[src/rtl/request_encoder.sv]
// request_encoder: sticky request capture with one address per valid/ready beat.
// Define ENC_ROUND_ROBIN_EN for rotating priority; default is lowest-index first.
module request_encoder #(
    parameter int WIDTH  = 4,
    parameter int ADDR_W = 2
) (
    input  logic              clk,
    input  logic              rst_n,
    input  logic [WIDTH-1:0]  req,
    input  logic              enable,
    output logic [ADDR_W-1:0] address,
    output logic              out_valid,
    input  logic              out_ready,
    output logic [WIDTH-1:0]  pending,
    output logic              merged
);

    localparam logic ST_IDLE    = 1'b0;
    localparam logic ST_PRESENT = 1'b1;

    logic              state_q,   state_d;
    logic [WIDTH-1:0]  pending_q, pending_d;
    logic [ADDR_W-1:0] addr_q,    addr_d;
    logic              merged_q,  merged_d;

    logic [WIDTH-1:0]  cap;
    logic [WIDTH-1:0]  clr;
    logic [WIDTH-1:0]  addr_oh;
    logic [WIDTH-1:0]  sel_oh;
    logic [ADDR_W-1:0] sel;
    logic              hs;
    logic              more;
    logic              load;

    assign cap = req & {WIDTH{enable}};
    assign hs  = (state_q == ST_PRESENT) && out_ready;

    always_comb begin
        addr_oh = '0;
        sel_oh  = '0;
        for (int i = 0; i < WIDTH; i++) begin
            addr_oh[i] = (ADDR_W'(i) == addr_q);
            sel_oh[i]  = (ADDR_W'(i) == sel);
        end
    end

`ifdef ENC_ROUND_ROBIN_EN
    logic [ADDR_W-1:0] last_q, last_d;
    logic [ADDR_W-1:0] start;
    logic [ADDR_W-1:0] sel_lo;
    logic [ADDR_W-1:0] sel_hi;
    logic              hi_found;

    assign start = (last_q == ADDR_W'(WIDTH - 1)) ? '0 : last_q + 1'b1;

    // Lowest hit at or above start, else wrap to the lowest hit overall.
    always_comb begin
        sel_lo   = '0;
        sel_hi   = '0;
        hi_found = 1'b0;
        for (int i = WIDTH - 1; i >= 0; i--) begin
            if (pending_q[i]) begin
                sel_lo = ADDR_W'(i);
                if (ADDR_W'(i) >= start) begin
                    sel_hi   = ADDR_W'(i);
                    hi_found = 1'b1;
                end
            end
        end
        sel = hi_found ? sel_hi : sel_lo;
    end

    assign last_d = load ? sel : last_q;

    always_ff @(posedge clk) begin
        if (!rst_n) begin
            last_q <= ADDR_W'(WIDTH - 1);
        end else begin
            last_q <= last_d;
        end
    end
`else
    always_comb begin
        sel = '0;
        for (int i = WIDTH - 1; i >= 0; i--) begin
            if (pending_q[i]) begin
                sel = ADDR_W'(i);
            end
        end
    end
`endif

    // Back-to-back reload only if something other than the retiring index waits.
    assign more = |(pending_q & ~addr_oh);
    assign load = ((state_q == ST_IDLE) && (|pending_q)) || (hs && more);
    assign clr  = load ? sel_oh : '0;

    always_comb begin
        state_d   = state_q;
        addr_d    = addr_q;
        pending_d = (pending_q & ~clr) | cap;
        merged_d  = |(cap & pending_q & ~clr);
        if (load) begin
            state_d = ST_PRESENT;
            addr_d  = sel;
        end else if (hs) begin
            state_d = ST_IDLE;
        end
    end

    always_ff @(posedge clk) begin
        if (!rst_n) begin
            state_q   <= ST_IDLE;
            pending_q <= '0;
            addr_q    <= '0;
            merged_q  <= 1'b0;
        end else begin
            state_q   <= state_d;
            pending_q <= pending_d;
            addr_q    <= addr_d;
            merged_q  <= merged_d;
        end
    end

    assign address   = addr_q;
    assign out_valid = (state_q == ST_PRESENT);
    assign pending   = pending_q;
    assign merged    = merged_q;

endmodule

[config.mk]
export PLATFORM = asap7
export DESIGN_NAME = request_encoder
export DESIGN_NICKNAME = d
export VERILOG_FILES = /design/src/rtl/request_encoder.sv
export SDC_FILE = /design/constraint.sdc
export NUM_CORES = 1
export LEC_CHECK = 0
export BUFFER_PORTS_ARGS = -buffer_cell BUFx2_ASAP7_75t_R
export CAP_MARGIN = 5
export CORE_MARGIN = 1.2
export CORE_UTILIZATION = 40
export CORNER = WC
export CTS_CLUSTER_SIZE = 8
export DETAILED_ROUTE_END_ITERATION = 8
export PLACE_DENSITY = 0.69
export SYNTH_ARGS = -nofsm -noshare
export SYNTH_HDL_FRONTEND = slang
export SYNTH_SLANG_ARGS = --single-unit
[constraint.sdc]
# times in ps, capacitances in fF
create_clock -name clk -period 380 [get_ports clk]
set_clock_uncertainty 15 [all_clocks]
set_input_delay 76 -clock clk [delete_from_list [all_inputs] [get_ports clk]]
set_output_delay 76 -clock clk [all_outputs]
set_load 5 [all_outputs]
==> results_dict.tcl <==
set metrics [dict create \
    required_ps 401 \
    p_leak_nw 117 \
    die_area_um2 43.7 \
    core_um2 16.8 \
    ys_top_cells_by_area "DFFHQNx1 (33%), OA21x2 (12%), AND2x2 (7.4%)" \
    synth_flop_cell "DFFHQNx1" \
    yosysTopAreaCellShare 0.329 \
    finalMaxSlewViolations 0 \
    yosysWarnings 1 \
    period_needed_ps 379 \
    clock_latency_ps 53 \
    cts_root_buf "BUFx2" \
    globalRouteTotalUtil 0.0416 \
    synth_cells 59 \
    numPortBuffers 15 \
    total_power_mw 0.0620 \
    hp-start "req[0]" \
    die_h_um 6.61 \
    drt-total-wl_um 134 \
    rows 15 \
    rsz0062_at_grt "yes" \
    start_kind "flop" \
    crit_path_start "address[1]" \
    clkTransAtPathRegs_ps 23 \
    async_flop_share 0 \
    postRouteAntennaNets 0 \
    cts_buffers 3 \
    n_fill_cell 110 \
    htree_levels 1 \
    place_ws_ps -0.126 \
    synth_cell_types 20 \
    dp_cells 110 \
    grt_pass1_wl_um 228 \
    start_util 0.421 \
    clock_sinks 8 \
    area_growth_syn_to_layout_pct 37.2 \
    yosysSeqAreaShare 0.329 \
    nNetsFinal 94 \
    hpwl_um 116 \
    dr.pass1.iters 3 \
    dpl-instance-area_um2 9.42 \
    final_util 0.577 \
    postLayoutCellArea_um2 9.72 \
    cts_buffer_depth 2 \
    synth_area_um2 7.09 \
    status "completed" \
    rr_startpoint "address[1]" \
    synth_nets 67 \
    synth_seq_cells 8 \
    drive_above_1_share 0.560 \
    critPathMaxFanout 7 \
    tritoncts "built" \
    post-route-drc-count 0 \
    via_count 565 \
    layout.cells.non_filler 114 \
    first_iter_violations 4 \
    fmax_mhz 2640 \
    fin_ws_ps 1.13 \
    max_cap_viol_count 0 \
    cts_resized 0 \
    setup_viol 0 \
    path_class "flop to flop" \
    slew-limit-headroom 0.779 \
    grt_overflow 0 \
    wl_per_cell_um 1.18 \
    synthTopCellsByCount "DFFHQNx1 (8), OA21x2 (8), INVx1 (7)" \
    arrival_ps 400 \
    die_x_um 6.61 \
    grt_pass1_vias 571 \
    end_kind "flop" \
    power.density_mw_per_mm2 6380 \
    n_antenna_cell 0 \
    ir_worst_vdd_mv 2.17 \
    gp_congestion 0.450 \
    ios 16 \
    min_period_over_period 0.997 \
    grt_max_degree 8 \
    synth_area_leader_cell "DFFHQNx1" \
    hold_viol_final 0 \
    syn_area_per_cell_um2 0.120 \
    vias_per_cell 4.96 \
    hold_class "input port to flop" \
    tightest_slew_ps 70.6 \
]
-- report_power, final --
part	internal, mW	switching (mW)
registers	0.0224	0.00210
logic	0.0119	0.0131
clock network	0.00627	0.00612
-- timing repair --
item                                    in CTS  in global routing
endpoints found under the setup margin       0                  1
hold buffers                                 0                  0
setup buffers                                0                  1
-- sequential cells by signal, summed over array words and instances, names as in the netlist --
name,flops
address,2
merged,1
out_valid,1
pending,4
-- path summary, 6_finish.rpt --
| path | end | slack [ps] | cells after the start |
|---|---|---|---|
| setup reg to reg | merged | 1 | 6 |
| hold / removal | pending[0] | 41 | 3 |
| hold reg to reg | out_valid | 111 | 2 |
| setup / recovery | merged | 1 | 6 |
-- cell families (layout without fill, tap and decap cells) --
family	count (synthesis)	in the layout	share of synthesized area
flops	8	8	0.329
simple gates	19	19	0.249
compound gates	21	21	0.331
buf+inv	11	36	0.0905
-- metrics by stage --
step | hold slack [ps] | setup TNS [ps]
global route | 39.9 | -11.4
global placement | 102 | 0
detailed placement | 102 | -0.126
CTS | 40.9 | 0
floorplan | 66.0 | -10.2
finish | 41.1 | 0
-- per-layer routing --
| metal | wire (um) | share of wire | vias up | track usage |
|---|---|---|---|---|
| M4 | 9 | 0.067 | 8 | 0.0176 |
| M1 | - | - | 248 | - |
| M7 | 0 | 0 | - | 0 |
| M6 | 0 | 0 | 0 | 0 |
| M3 | 67 | 0.50 | 16 | 0.0833 |
| M5 | 6 | 0.045 | 0 | 0.0252 |
| M2 | 50 | 0.37 | 293 | 0.0775 |
-- critical path, cell delays in order (launching register included) --
cell      delay (ps)
DFFHQNx1         101
INVx3             19
AND5x1            55
AO21x1            34
OA21x2            52
OA211x2           47
OA31x2            38
-- layout by cell type, fill, tap and decap left out --
| cell | synthesis | layout |
|---|---|---|
| BUFx2 | 0 | 25 |
| OA21x2 | 8 | 8 |
| DFFHQNx1 | 8 | 8 |
| INVx1 | 7 | 7 |
| AND2x2 | 6 | 6 |
| AO21x1 | 5 | 5 |
| NOR2x1 | 4 | 4 |
| NAND2x1 | 4 | 4 |
| AOI21x1 | 3 | 3 |
| INVx2 | 2 | 2 |
| AND3x1 | 2 | 2 |
| INVx3 | 1 | 1 |
| AND5x1 | 1 | 1 |
| AND3x2 | 1 | 1 |
| NAND2x2 | 1 | 1 |
| OAI21x1 | 1 | 1 |
| AOI211x1 | 1 | 1 |
| OA211x2 | 1 | 1 |
| AO32x1 | 1 | 1 |
| OA31x2 | 1 | 1 |
| BUFx3 | 0 | 1 |
-- cell type report --
class / count / area [um2] / area share
multi-input combinational: 40 / 4.11 / 0.423
clock buffer: 3 / 0.219 / 0.0225
inverter: 10 / 0.496 / 0.0510
timing repair buffer: 23 / 1.69 / 0.174
tap: 30 / 0.875 / 0.0900
sequential: 8 / 2.33 / 0.240
No activity file was read; power rests on OpenSTA's default activity.
